===== config.mk =====
export PLATFORM = asap7
export DESIGN_NAME = vid_stream_gen
export DESIGN_NICKNAME = d
export VERILOG_FILES = /design/src/rtl/vid_stream_gen.sv
export SDC_FILE = /design/constraint.sdc
export NUM_CORES = 1
export LEC_CHECK = 0
export BUFFER_PORTS_ARGS = -buffer_cell BUFx2_ASAP7_75t_R
export CAP_MARGIN = 20
export CORE_MARGIN = 1
export CORE_UTILIZATION = 45
export CORNER = WC
export CTS_CLUSTER_SIZE = 20
export DETAILED_ROUTE_END_ITERATION = 16
export GPL_ROUTABILITY_DRIVEN = 0
export PLACE_DENSITY = 0.66
export SLEW_MARGIN = 20
export SYNTH_ARGS = -nofsm -noshare
export SYNTH_HDL_FRONTEND = slang
export SYNTH_SLANG_ARGS = --single-unit

===== constraint.sdc =====
# times in ps, capacitances in fF
create_clock -name clk -period 660 [get_ports clk]
set_input_delay 99 -clock clk [delete_from_list [all_inputs] [get_ports clk]]
set_output_delay 99 -clock clk [all_outputs]
set_load 0.5 [all_outputs]

===== src/rtl/vid_stream_gen.sv =====
// Test-pattern video stream source: ACT/HBLK/VBLK timing with registered strobes.
// Define VSG_FRM_CNT_EN to build the completed-frame counter on o_frm_cnt.
module vid_stream_gen #(
    parameter int DBUF_DW = 8,
    parameter int IMG_HSZ = 1920,
    parameter int IMG_VSZ = 1080,
    parameter int HBLK_SZ = 280,
    parameter int VBLK_SZ = 45
) (
    input  logic               clk,
    input  logic               rst,
    input  logic               i_start,
    input  logic               i_stop,
    input  logic [1:0]         i_pat_sel,
    input  logic [DBUF_DW-1:0] i_solid,
    output logic [DBUF_DW-1:0] o_data,
    output logic               o_href,
    output logic               o_hstr,
    output logic               o_hend,
    output logic               o_vstr,
    output logic               o_vend,
    output logic               o_busy,
    output logic [15:0]        o_frm_cnt
);

    localparam int LINE_CYC = IMG_HSZ + HBLK_SZ;
    localparam int VBLK_CYC = VBLK_SZ * LINE_CYC;
    localparam int CW = $clog2(VBLK_CYC + IMG_HSZ + 1);
    localparam int VW = $clog2(IMG_VSZ + 1);
    localparam logic [CW-1:0] H_LAST  = CW'(IMG_HSZ - 1);
    localparam logic [CW-1:0] HB_LAST = CW'(HBLK_SZ - 1);
    localparam logic [CW-1:0] VB_LAST = CW'(VBLK_CYC - 1);
    localparam logic [VW-1:0] V_LAST  = VW'(IMG_VSZ - 1);

    typedef enum logic [1:0] {IDLE, ACT, HBLK, VBLK} state_t;

    state_t             state_q, state_d;
    logic [CW-1:0]      hcnt_q, hcnt_d;
    logic [VW-1:0]      vcnt_q, vcnt_d;
    logic               stop_q, stop_d;
    logic [1:0]         pat_q, pat_d;
    logic [DBUF_DW-1:0] solid_q, solid_d;
    logic [DBUF_DW-1:0] data_q, data_d;
    logic               href_q, href_d;
    logic               hstr_q, hstr_d;
    logic               hend_q, hend_d;
    logic               vstr_q, vstr_d;
    logic               vend_q, vend_d;
    logic               busy_q, busy_d;
    logic               stop_set;
    logic               frame_go;
    logic [31:0]        h32;
    logic [31:0]        v32;
    logic [DBUF_DW-1:0] pix;

    // Outputs are registered from the next-state position, so the pixel
    // shown in a cycle belongs to the state entered at that cycle's edge.
    always_comb begin
        state_d  = state_q;
        hcnt_d   = hcnt_q;
        vcnt_d   = vcnt_q;
        frame_go = 1'b0;
        stop_set = stop_q | (i_stop & ((state_q != IDLE) | i_start));
        case (state_q)
            IDLE: begin
                if (i_start) begin
                    state_d  = ACT;
                    hcnt_d   = '0;
                    vcnt_d   = '0;
                    frame_go = 1'b1;
                end
            end
            ACT: begin
                if (hcnt_q == H_LAST) begin
                    hcnt_d  = '0;
                    state_d = (vcnt_q == V_LAST) ? VBLK : HBLK;
                end else begin
                    hcnt_d = hcnt_q + 1'b1;
                end
            end
            HBLK: begin
                if (hcnt_q == HB_LAST) begin
                    hcnt_d  = '0;
                    vcnt_d  = vcnt_q + 1'b1;
                    state_d = ACT;
                end else begin
                    hcnt_d = hcnt_q + 1'b1;
                end
            end
            VBLK: begin
                if (hcnt_q == VB_LAST) begin
                    hcnt_d = '0;
                    vcnt_d = '0;
                    if (stop_set) begin
                        state_d = IDLE;
                    end else begin
                        state_d  = ACT;
                        frame_go = 1'b1;
                    end
                end else begin
                    hcnt_d = hcnt_q + 1'b1;
                end
            end
            default: state_d = IDLE;
        endcase

        stop_d  = (state_d == IDLE) ? 1'b0 : stop_set;
        pat_d   = frame_go ? i_pat_sel : pat_q;
        solid_d = frame_go ? i_solid : solid_q;

        h32 = 32'(hcnt_d);
        v32 = 32'(vcnt_d);
        case (pat_d)
            2'd0:    pix = h32[DBUF_DW-1:0];
            2'd1:    pix = v32[DBUF_DW-1:0];
            2'd2:    pix = solid_d;
            default: pix = {DBUF_DW{h32[3] ^ v32[3]}};
        endcase

        href_d = (state_d == ACT);
        hstr_d = href_d && (hcnt_d == '0);
        hend_d = href_d && (hcnt_d == H_LAST);
        vstr_d = hstr_d && (vcnt_d == '0);
        vend_d = hend_d && (vcnt_d == V_LAST);
        data_d = href_d ? pix : '0;
        busy_d = (state_d != IDLE);
    end

    always_ff @(posedge clk or posedge rst) begin
        if (rst) begin
            state_q <= IDLE;
            hcnt_q  <= '0;
            vcnt_q  <= '0;
            stop_q  <= 1'b0;
            pat_q   <= '0;
            solid_q <= '0;
            data_q  <= '0;
            href_q  <= 1'b0;
            hstr_q  <= 1'b0;
            hend_q  <= 1'b0;
            vstr_q  <= 1'b0;
            vend_q  <= 1'b0;
            busy_q  <= 1'b0;
        end else begin
            state_q <= state_d;
            hcnt_q  <= hcnt_d;
            vcnt_q  <= vcnt_d;
            stop_q  <= stop_d;
            pat_q   <= pat_d;
            solid_q <= solid_d;
            data_q  <= data_d;
            href_q  <= href_d;
            hstr_q  <= hstr_d;
            hend_q  <= hend_d;
            vstr_q  <= vstr_d;
            vend_q  <= vend_d;
            busy_q  <= busy_d;
        end
    end

`ifdef VSG_FRM_CNT_EN
    logic [15:0] frm_cnt_q, frm_cnt_d;

    assign frm_cnt_d = frm_cnt_q + {15'd0, vend_q};

    always_ff @(posedge clk or posedge rst) begin
        if (rst) frm_cnt_q <= '0;
        else     frm_cnt_q <= frm_cnt_d;
    end

    assign o_frm_cnt = frm_cnt_q;
`else
    assign o_frm_cnt = '0;
`endif

    assign o_data = data_q;
    assign o_href = href_q;
    assign o_hstr = hstr_q;
    assign o_hend = hend_q;
    assign o_vstr = vstr_q;
    assign o_vend = vend_q;
    assign o_busy = busy_q;

endmodule


==> results of run 1 <==
sequential cells by signal, indices dropped and copies added, names as in the netlist, 2 cells and up:
name,cells
hcnt_q,17
vcnt_q,11
o_data,8
solid_q,8
pat_q,2
state_q,2
path summary, 6_finish.rpt:
path                                             end  slack, ps  cells after the start
worst max-delay path                o_vend$_DFF_PP0_          7                      9
min in group clk                solid_q[2]$_DFF_PP0_         39                      2
max in group asynchronous       hcnt_q[13]$_DFF_PP0_        513                      4
worst min register to register  vcnt_q[10]$_DFF_PP0_         95                      1
worst max register to register      o_vend$_DFF_PP0_          7                      9
worst min-delay path             o_data[3]$_DFF_PP0_         17                      2
placed cells by master (no fill, tap or decap), types with 5 or more instances in the layout:
master	Yosys	layout
AND5x1	6	5
NAND2x1	23	23
AND4x1	14	14
AO21x1	20	20
NOR2x1	13	13
TIELOx1	1	16
OA21x2	14	14
AO32x1	7	7
AO31x2	6	6
OAI21x1	14	14
BUFx2	29	53
INVx1	64	63
OA31x2	9	9
BUFx4	0	5
AND2x2	14	14
OR4x1	15	15
AND3x1	10	10
AOI21x1	8	8
AND5x2	4	5
DFFASRHQNx1	55	55
OR2x2	16	16
OR3x1	19	19
OA211x2	19	19
INVx2	4	5
TIEHIx1	1	55
metrics by stage:
stage | hold WS (ps) | setup WS [ps] | total power [mW] | area, um^2
floorplan | 85.5 | 0.439 | 0.0720 | 59.8
global placement | 94.2 | 25.8 | 0.0740 | 63.1
detailed placement | 94.9 | 18.1 | 0.0741 | 63.1
CTS | 35.6 | 12.9 | 0.117 | 64.3
global route | 15.5 | 0.509 | 0.121 | 64.6
finish | 17.1 | 7.09 | 0.117 | 64.6
synth_stat cells, types with 3 or more instances:
| master | count | area (um^2) |
|---|---|---|
| AND5x1 | 6 | 0.700 |
| NAND2x1 | 23 | 2.01 |
| DFFASRHQNx1 | 55 | 20.8 |
| OA211x2 | 19 | 2.22 |
| AO32x1 | 7 | 0.816 |
| OAI21x1 | 14 | 1.63 |
| BUFx2 | 29 | 2.11 |
| OR2x2 | 16 | 1.40 |
| OR4x1 | 15 | 1.53 |
| NOR2x1 | 13 | 1.14 |
| INVx2 | 4 | 0.233 |
| AND4x2 | 3 | 0.350 |
| AOI21x1 | 8 | 0.933 |
| AND4x1 | 14 | 1.43 |
| OA21x2 | 14 | 1.43 |
| BUFx4f | 3 | 0.350 |
| BUFx6f | 3 | 0.437 |
| OR3x1 | 19 | 1.66 |
| AND3x1 | 10 | 0.875 |
| BUFx3 | 3 | 0.262 |
| NOR3x1 | 4 | 0.642 |
| INVx1 | 64 | 2.80 |
| AO31x2 | 6 | 1.40 |
| AND5x2 | 4 | 1.17 |
| AND2x2 | 14 | 1.22 |
| OA31x2 | 9 | 1.97 |
| AO21x1 | 20 | 1.75 |
layer usage:
metal,wire length [um],track usage,vias to the layer above,share of wire
M1,-,-,1581,-
M6,0,0,0,0
M3,603,0.173,279,0.51
M7,0,0,-,0
M4,116,0.0210,42,0.099
M5,38,0.0239,0,0.032
M2,417,0.187,2347,0.35
kinds of logic (layout without fill, tap and decap cells):
group / Yosys count / count (layout) / synth area share
AO/OA/AOI/OAI: 104 / 104 / 0.232
XOR/XNOR: 3 / 3 / 0.00902
buffers and inverters: 106 / 133 / 0.110
flip-flops: 55 / 55 / 0.369
other: 2 / 71 / 0.00155
AND/OR/NAND/NOR: 153 / 153 / 0.279
cell type report:
class,count,area [um^2]
multi-input combinational,260,29.6
clock buffer,6,0.714
clock inverter,2,0.437
timing repair buffer,57,4.45
fill,666,59.1
tap,82,2.39
tie,71,3.11
sequential,55,20.8
inverter,68,3.05
power by group through the flow:
stage	registers [mW]	clock network, mW	logic (mW)
floorplan	0.0609	0	0.0111
global route	0.0589	0.0470	0.0149
finish	0.0588	0.0440	0.0139
detailed placement	0.0608	0	0.0133
global placement	0.0608	0	0.0132
CTS	0.0589	0.0449	0.0134
==> key figures, run 1 <==
Detailed routing
  – WL final: 1180 um
  – DR pass1 iterations: 3
  – Vias/cell: 7.07
  – Detail Route Antenna Nets: 0
  – DR WL/cell: 1.96 um
  – DRC violations left: 0
  – Iteration-0 DRC Markers: 82
  – Routed via count: 4249

CTS
  – Clk buf depth: 2
  – Reg clk slew, reported paths: 49 ps
  – Clock latency on the worst-skew pair: 89 ps
  – Root Driver: BUFx4
  – Hold buffer count at cts: 0
  – Clock Sink Count: 55
  – CTS tree: done
  – Post-CTS Repair Setup Buffers: 0
  – Number of buffers created by CTS: 5
  – Post-CTS resize count: 0
  – H-tree Lvls: 2

Layout
  – Final instance count without filler cells: 601
  – # diodes: 0
  – Share of post-route cells with drive strength above 1: 0.324
  – Synthesis-to-finish area growth: 14.2%
  – Post-layout util: 0.522
  – Number of nets in the layout: 532

Global route
  – Gr usage total: 0.0830
  – Pin count of the biggest net entering global routing: 38
  – Global-route wire length before repair: 1890 um
  – Total congestion overflow: 0
  – Vias in the first global route: 3819

Timing
  – RSZ-0062 raised after global routing: false
  – Setup TNS: 0 ps
  – Post-layout min period: 653 ps
  – Tcrit/Tclk final: 0.989
  – Clock skew: 8.10 ps
  – Final Hold Vio Count: 0
  – Worst slew margin: 0.598
  – Worst Tran Pin Value: 129 ps
  – Max frequency: 1.53 GHz
  – Max Slew Vio Count: 0
  – Setup-failing EPs final: 0

Worst hold path
  – Hold crit path type: in -> async

Yosys
  – Sequential area share after synthesis: 0.369
  – Yosys cell types: 44
  – Prevailing post-synth register cell: DFFASRHQNx1
  – Synthesized cell area: 56.6 um^2
  – Total of warnings raised by yosys: 1
  – Flops & latches, synth: 55
  – Syn_area_per_cell: 0.134 um^2
  – Post-Syn Instances: 423
  – Synth async-reset ratio: 1.00

Die
  – Num ports: 44
  – Initial Utilization: 0.457
  – Die area: 175 um^2
  – Die height: 13.2 um
  – Total core area: 124 um^2
  – Row Count: 41
  – Die Wd: 13.2 um

Power
  – Sw Share: 0.291
  – Pwr per Cell Area: 1810 nW/um^2
  – Internal Power: 0.0820 mW
  – Sw power: 0.0339 mW
  – Register share of total power: 0.504
  – Clock Power Share: 0.377
  – Combinational share of power: 0.119
  – Worst vdd ir: 0.00120 V
  – Leakage power: 715 nW

Critical path
  – WP buf/inv: 1
  – Cell breakdown of the critical path: OR4x1, BUFx2, OR3x1, OAI21x1, AO22x1, AND4x1, AND5x2, AND5x2, AND4x2
  – Setup CP Type: reg -> reg
  – Crit-path leading delay family: simple AND/OR/NAND/NOR gates
  – Worst stage delay on the critical path: 131 ps
  – Worst Path Required: 723 ps
  – Most frequent CP cell: AND5x2
  – CP arrival: 716 ps
  – Worst setup SP type: flop
  – Critical Path Source: hcnt_q[0]$_DFF_PP0_
  – Worst R2R Start: hcnt_q[0]$_DFF_PP0_
  – Crit-path max FO: 8
  – Slowest library cell on the worst path: DFFASRHQNx1
  – Critical Path End Type: flop

Placed design
  – HPWL after DPL: 933 um
  – Placed Cells: 591
  – Port bufs: 27

Job
  – Max Cap Violations: 0

Outcome
  – Status: finished, final reports clean
Note: power is estimated with default switching activity, not from simulation.
==> run 2, diff against run 1 <==
--- a/config.mk
+++ b/config.mk
@@ -7,13 +7,13 @@
 export LEC_CHECK = 0
 export BUFFER_PORTS_ARGS = -buffer_cell BUFx2_ASAP7_75t_R
 export CAP_MARGIN = 20
-export CORE_MARGIN = 1
+export CORE_MARGIN = 1.5
 export CORE_UTILIZATION = 45
 export CORNER = WC
 export CTS_CLUSTER_SIZE = 20
 export DETAILED_ROUTE_END_ITERATION = 16
 export GPL_ROUTABILITY_DRIVEN = 0
-export PLACE_DENSITY = 0.66
+export PLACE_DENSITY = 0.68
 export SLEW_MARGIN = 20
 export SYNTH_ARGS = -nofsm -noshare
 export SYNTH_HDL_FRONTEND = slang
==> run 2 against run 1 <==
Register-to-register slack improved by 5 ps. Total power fell by 2.2%. Die area rose by 16%. Clock skew fell by 0.52 ps. Via count fell by 1.2%. Critical path type unchanged. Largest power group unchanged.
==> key figures, run 2 (synthesis results as in run 1) <==
Placed design
  – HPWL after DPL: 961 um (+3.0%)
  – Placed Cells: 591 (unchanged)
  – Port bufs: 27 (unchanged)
  – Pre-CTS WS: 8.41 ps (-9.64 ps)

Critical path
  – Most frequent CP cell: AND5x2
  – Slowest library cell on the worst path: DFFASRHQNx1
  – Cell breakdown of the critical path: OR4x1, BUFx2, OR3x1, OAI21x1, AO22x1, AND4x1, AND5x2, AND5x2, AND4x2
  – Worst Path Required: 723 ps (about the same)
  – Crit-path max FO: 8 (unchanged)
  – CP arrival: 711 ps (-5 ps)
  – Worst stage delay on the critical path: 127 ps (-4 ps)
  – Setup CP Type: reg -> reg
  – Critical Path End Type: flop
  – Worst-case reg-to-reg path depth: 9 (unchanged)
  – Worst setup SP type: flop

Detailed routing
  – Wl on M2: 441 um (+5.8%)
  – Detail Route Antenna Nets: 0 (unchanged)
  – WL final: 1190 um (+1.1%)
  – DR WL/cell: 1.97 um (+0.60%)
  – DRC violations left: 0 (unchanged)
  – M3 wire length: 605 um (+0.33%)
  – DR pass1 iterations: 4 (+1)
  – Routed via count: 4196 (-1.2%)
  – Vias/cell: 6.95 (-1.7%)
  – Iteration-0 DRC Markers: 81 (-1.2%)
  – M4 wire length: 108 um (-6.9%)

Global route
  – Vias in the first global route: 3716 (-2.7%)
  – Pin count of the biggest net entering global routing: 36 (-5.3%)
  – Gr usage total: 0.0740 (-0.00896)
  – Total congestion overflow: 0 (unchanged)
  – Global-route wire length before repair: 1890 um (about the same)

Power
  – Register share of total power: 0.516 (+0.012)
  – Pwr per Cell Area: 1760 nW/um^2 (-2.5%)
  – Worst vdd ir: 0.00157 V (+31%)
  – Clock Power Share: 0.363 (-0.014)
  – Tot Pwr: 0.114 mW (-2.2%)
  – Combinational share of power: 0.122 (+0.003)
  – Leakage power: 722 nW (+0.96%)
  – Sw power: 0.0327 mW (-3.5%)
  – Internal Power: 0.0807 mW (-1.7%)
  – Sw Share: 0.287 (-0.00390)

Layout
  – Final instance count without filler cells: 604 (+0.50%)
  – Max reg flops: 17 (unchanged)
  – Most common cell after layout, fill and taps aside: INVx1
  – Top Registers: hcnt_q x17, vcnt_q x11
  – Synthesis-to-finish area growth: 14.5%
  – Most frequent cells in the layout: 63 x INVx1, 57 x BUFx2, 55 x DFFASRHQNx1, 55 x TIEHIx1, 23 x NAND2x1
  – Number of nets in the layout: 535 (+0.56%)
  – Filler instances: 674 (+1.2%)
  – Register bank with the most flops: hcnt_q
  – # diodes: 0 (unchanged)
  – Share of post-route cells with drive strength above 1: 0.330 (+0.00580)

Outcome
  – Status: finished, final reports clean

Timing
  – Tcrit/Tclk final: 0.982 (-0.00695)
  – Setup-failing EPs final: 0 (unchanged)
  – Worst slew margin: 0.569 (-0.0291)
  – Clock skew: 7.58 ps (-0.516 ps)
  – Worst Tran Pin Value: 138 ps (+9.30 ps)
  – Max Slew Vio Count: 0 (unchanged)
  – Worst hold slack: 9.59 ps (-7.51 ps)
  – Setup TNS: 0 ps (unchanged)
  – Final Hold Vio Count: 0 (unchanged)
  – Slack of the critical path: 11.7 ps (+4.58 ps)
  – Post-layout min period: 648 ps (-4.58 ps)
  – Max frequency: 1.54 GHz (+0.71%)

CTS
  – Clock latency on the worst-skew pair: 90 ps (about the same)
  – CTS tree: done
  – Number of buffers created by CTS: 5 (unchanged)
  – Clock Sink Count: 55 (unchanged)
  – H-tree Lvls: 2 (unchanged)
  – Clk buf depth: 2 (unchanged)
  – Reg clk slew, reported paths: 49 ps (about the same)
  – Root Driver: BUFx4

Worst hold path
  – Hold crit path type: in -> async

Die
  – Die Wd: 14.2 um (+7.6%)
  – Num ports: 44 (unchanged)
  – Row Count: 41 (unchanged)
  – Die height: 14.2 um (+7.6%)
  – Die area: 202 um^2 (+16%)
  – Initial Utilization: 0.457 (unchanged)
  – Total core area: 124 um^2 (unchanged)

Job
  – Max Cap Violations: 0 (unchanged)
## run 2: what timing repair did
action                     4_1_cts  5_1_grt
hold buffers                     0        0
gates resized for setup          0        1
setup buffers                    0        3
setup endpoints to repair        0        2
## run 2: layout make-up
cell class                      count  area [um^2]  area share
Clock buffer                        6        0.685      0.0106
Clock inverter                      2        0.190     0.00293
Tap cell                           82         2.39      0.0369
Inverter                           68         3.05      0.0471
Timing Repair Buffer               60         4.71      0.0727
Multi-Input combinational cell    260         29.8       0.460
Tie cell                           71         3.11      0.0480
Sequential cell                    55         20.8       0.322
## run 2: final timing paths
path | from | endpoint | slack, ps
max in group asynchronous | rst | state_q[1]$_DFF_PP0_ | 526
max | hcnt_q[1]$_DFF_PP0_ | o_vend$_DFF_PP0_ | 12
min | rst | solid_q[6]$_DFF_PP0_ | 10
min in group clk | i_solid[6] | solid_q[6]$_DFF_PP0_ | 35
min reg2reg | vcnt_q[10]$_DFF_PP0_ | vcnt_q[10]$_DFF_PP0_ | 94
max reg2reg | hcnt_q[1]$_DFF_PP0_ | o_vend$_DFF_PP0_ | 12
## run 2: worst max-delay path: cells and delay by family, from the launching register on
family                 cells  cell delay (ps)
AOI/OAI and AO/OA          2               68
buffers and inverters      1               50
DFF                        1              127
and+or+nand+nor            6              375
## run 2: layer usage
metal,global-route usage,part of all wire,vias up
M7,0,0,-
M6,0,0,0
M5,0.0192,0.028,0
M4,0.0209,0.091,35
M3,0.151,0.51,240
M2,0.170,0.37,2334
M1,-,-,1587
## run 2: power by group through the flow
stage          clock (mW)  combinational, mW  sequential, mW
3_3_place_gp            0             0.0131          0.0608
2_1_floorplan           0             0.0111          0.0609
3_5_place_dp            0             0.0132          0.0608
4_1_cts            0.0422             0.0132          0.0589
5_1_grt            0.0451             0.0150          0.0589
6_report           0.0414             0.0139          0.0588
## run 2: through the flow
stage	cell area, um^2	util
3_3_place_gp	63.0	0.509
3_5_place_dp	63.0	0.509
2_1_floorplan	59.8	-
6_report	64.8	0.523
5_1_grt	64.8	0.523
4_1_cts	63.9	0.516
==> run 3, diff against run 2 <==
--- a/config.mk
+++ b/config.mk
@@ -14,6 +14,7 @@
 export DETAILED_ROUTE_END_ITERATION = 16
 export GPL_ROUTABILITY_DRIVEN = 0
 export PLACE_DENSITY = 0.68
+export SETUP_SLACK_MARGIN = 15.0
 export SLEW_MARGIN = 20
 export SYNTH_ARGS = -nofsm -noshare
 export SYNTH_HDL_FRONTEND = slang
==> run 3 against run 2 <==
Count of clock-buffer cells in the layout is 2 higher. Total power is 1.1% lower. Critical path type unchanged. Global-route usage is 0.12 points lower. Largest power group unchanged. First-iteration DRC count is 27% lower. Register-to-register slack better by 13 ps. Core utilization is 0.25 points higher. Die area stayed put. Critical endpoint is now o_vstr$_DFF_PP0_. Maximum frequency is 2.0% higher. Non-clock buffer count is 6 higher.
==> key figures, run 3 (synthesis results as in run 1) <==
Outcome
  – Status: finished, final reports clean

Power
  – Pwr per Cell Area: 1730 nW/um^2 (-1.6%)
  – Worst vdd ir: 0.000973 V (-38%)
  – Leakage power: 728 nW (+0.93%)

Critical path
  – Setup CP Type: reg -> reg
  – Critical Path End Type: flop
  – Reg2Reg Setup Slack: 24 ps (+13 ps)
  – Worst Path Required: 718 ps (-4 ps)
  – Crit-path max FO: 6 (-2)
  – Worst setup SP type: flop
  – CP arrival: 694 ps (-17 ps)

Die
  – Initial Utilization: 0.457 (unchanged)
  – Total core area: 124 um^2 (unchanged)
  – Die Wd: 14.2 um (unchanged)
  – Die area: 202 um^2 (unchanged)
  – Row Count: 41 (unchanged)
  – Num ports: 44 (unchanged)
  – Die height: 14.2 um (unchanged)

Job
  – Max Cap Violations: 0 (unchanged)

Global route
  – Vias in the first global route: 3859 (+3.8%)
  – Global-route wire length before repair: 1870 um (-0.90%)
  – Pin count of the biggest net entering global routing: 35 (-2.8%)
  – Gr usage total: 0.0728 (-0.00124)
  – Total congestion overflow: 0 (unchanged)

Timing
  – Setup TNS: 0 ps (unchanged)
  – Worst Tran Pin Value: 226 ps (+88.3 ps)
  – Tcrit/Tclk final: 0.963 (-0.0193)
  – Setup-failing EPs final: 0 (unchanged)
  – Max Slew Vio Count: 0 (unchanged)
  – RSZ-0062 raised after global routing: true
  – Final Hold Vio Count: 0 (unchanged)
  – Max frequency: 1.57 GHz (+2.0%)
  – Clock skew: 6.51 ps (-1.08 ps)
  – Slack of the critical path: 24.4 ps (+12.7 ps)
  – Worst slew margin: 0.293 (-0.276)
  – Post-layout min period: 636 ps (-12.7 ps)

CTS
  – Clk buf depth: 2 (unchanged)
  – Root Driver: BUFx4
  – H-tree Lvls: 2 (unchanged)
  – Clock Sink Count: 55 (unchanged)
  – Hold buffer count at cts: 0 (unchanged)
  – Reg clk slew, reported paths: 42 ps (-7 ps)
  – CTS tree: done
  – Clock latency on the worst-skew pair: 85 ps (-5 ps)
  – Number of buffers created by CTS: 5 (unchanged)

Detailed routing
  – DR WL/cell: 2.00 um (+1.8%)
  – DR pass1 iterations: 4 (unchanged)
  – Detail Route Antenna Nets: 0 (unchanged)
  – Wl on M2: 443 um (+0.45%)
  – M3 wire length: 636 um (+5.1%)
  – Iteration-0 DRC Markers: 59 (-27%)
  – DRC violations left: 0 (unchanged)
  – WL final: 1230 um (+3.0%)
  – M4 wire length: 112 um (+3.7%)
  – Vias/cell: 6.85 (-1.5%)
  – Routed via count: 4183 (-0.31%)

Layout
  – # diodes: 0 (unchanged)
  – Most frequent cells in the layout: 63 x INVx1, 63 x BUFx2, 55 x DFFASRHQNx1, 55 x TIEHIx1, 23 x NAND2x1
  – Top Registers: hcnt_q x17, vcnt_q x11
  – Max reg flops: 17 (unchanged)
  – Design Area, Final: 65.1 um^2 (+0.47%)
  – Number of nets in the layout: 542 (+1.3%)
  – Post-layout util: 0.526 (+0.00247)
  – Final instance count without filler cells: 611 (+1.2%)
  – Register bank with the most flops: hcnt_q
  – Share of post-route cells with drive strength above 1: 0.340 (+0.0108)
  – Synthesis-to-finish area growth: 15.0%

Placed design
  – Pre-CTS WS: 20.5 ps (+12.1 ps)
  – Post-placement cell area: 63.2 um^2 (+0.28%)
  – HPWL after DPL: 977 um (+1.6%)
  – Placed Cells: 593 (+0.34%)
  – Port bufs: 27 (unchanged)

Worst hold path
  – Hold crit path type: in -> reg
-- run 3: path summary, 6_finish.rpt --
kind	startpoint	end	cells after the start
worst max-delay path	hcnt_q[5]$_DFF_PP0_	o_vstr$_DFF_PP0_	9
worst min-delay path	i_solid[2]	solid_q[2]$_DFF_PP0_	2
worst max register to register	hcnt_q[5]$_DFF_PP0_	o_vstr$_DFF_PP0_	9
worst min register to register	vcnt_q[10]$_DFF_PP0_	vcnt_q[10]$_DFF_PP0_	1
max in group asynchronous	rst	hcnt_q[14]$_DFF_PP0_	3
min in group asynchronous	rst	o_data[2]$_DFF_PP0_	2
-- run 3: cell type report --
| type | instances | area (um^2) |
|---|---|---|
| tie | 71 | 3.11 |
| timing repair buffer | 66 | 4.94 |
| inverter | 68 | 3.05 |
| clock buffer | 8 | 0.860 |
| tap | 82 | 2.39 |
| fill | 668 | 58.7 |
| sequential | 55 | 20.8 |
| multi-input combinational | 261 | 29.9 |
-- run 3: power breakdown --
group	internal [mW]	total (mW)	switching [mW]
Sequential	0.0583	0.0589	0.000479
Combinational	0.00605	0.0139	0.00723
Clock	0.0180	0.0400	0.0220
-- run 3: per-stage QoR --
step	power, mW	hold slack (ps)
after floorplan	0.0720	85.5
after global placement	0.0740	95.7
after detailed placement	0.0741	97.8
after CTS	0.114	40.6
after global routing	0.117	39.6
final	0.113	43.0
-- run 3: repair_timing --
item	in CTS	in global routing
setup buffers	0	9
resized for setup	0	4
hold endpoints to repair	0	0
setup endpoints to repair	0	10
-- run 3: layer usage --
| metal | part of all wire | GRT usage | up-vias |
|---|---|---|---|
| M7 | 0 | 0 | - |
| M6 | 0 | 0 | 0 |
| M3 | 0.52 | 0.157 | 279 |
| M1 | - | - | 1603 |
| M5 | 0.026 | 0.0178 | 0 |
| M2 | 0.36 | 0.162 | 2269 |
| M4 | 0.091 | 0.0158 | 32 |
-- run 3: worst max-delay path: stages (launching register included) --
cell	delay, ps
DFFASRHQNx1	119
BUFx2	57
OR4x1	68
OR3x2	74
OAI21x1	22
AO22x1	42
AND4x1	51
AND5x2	67
AND5x2	54
AND5x2	54
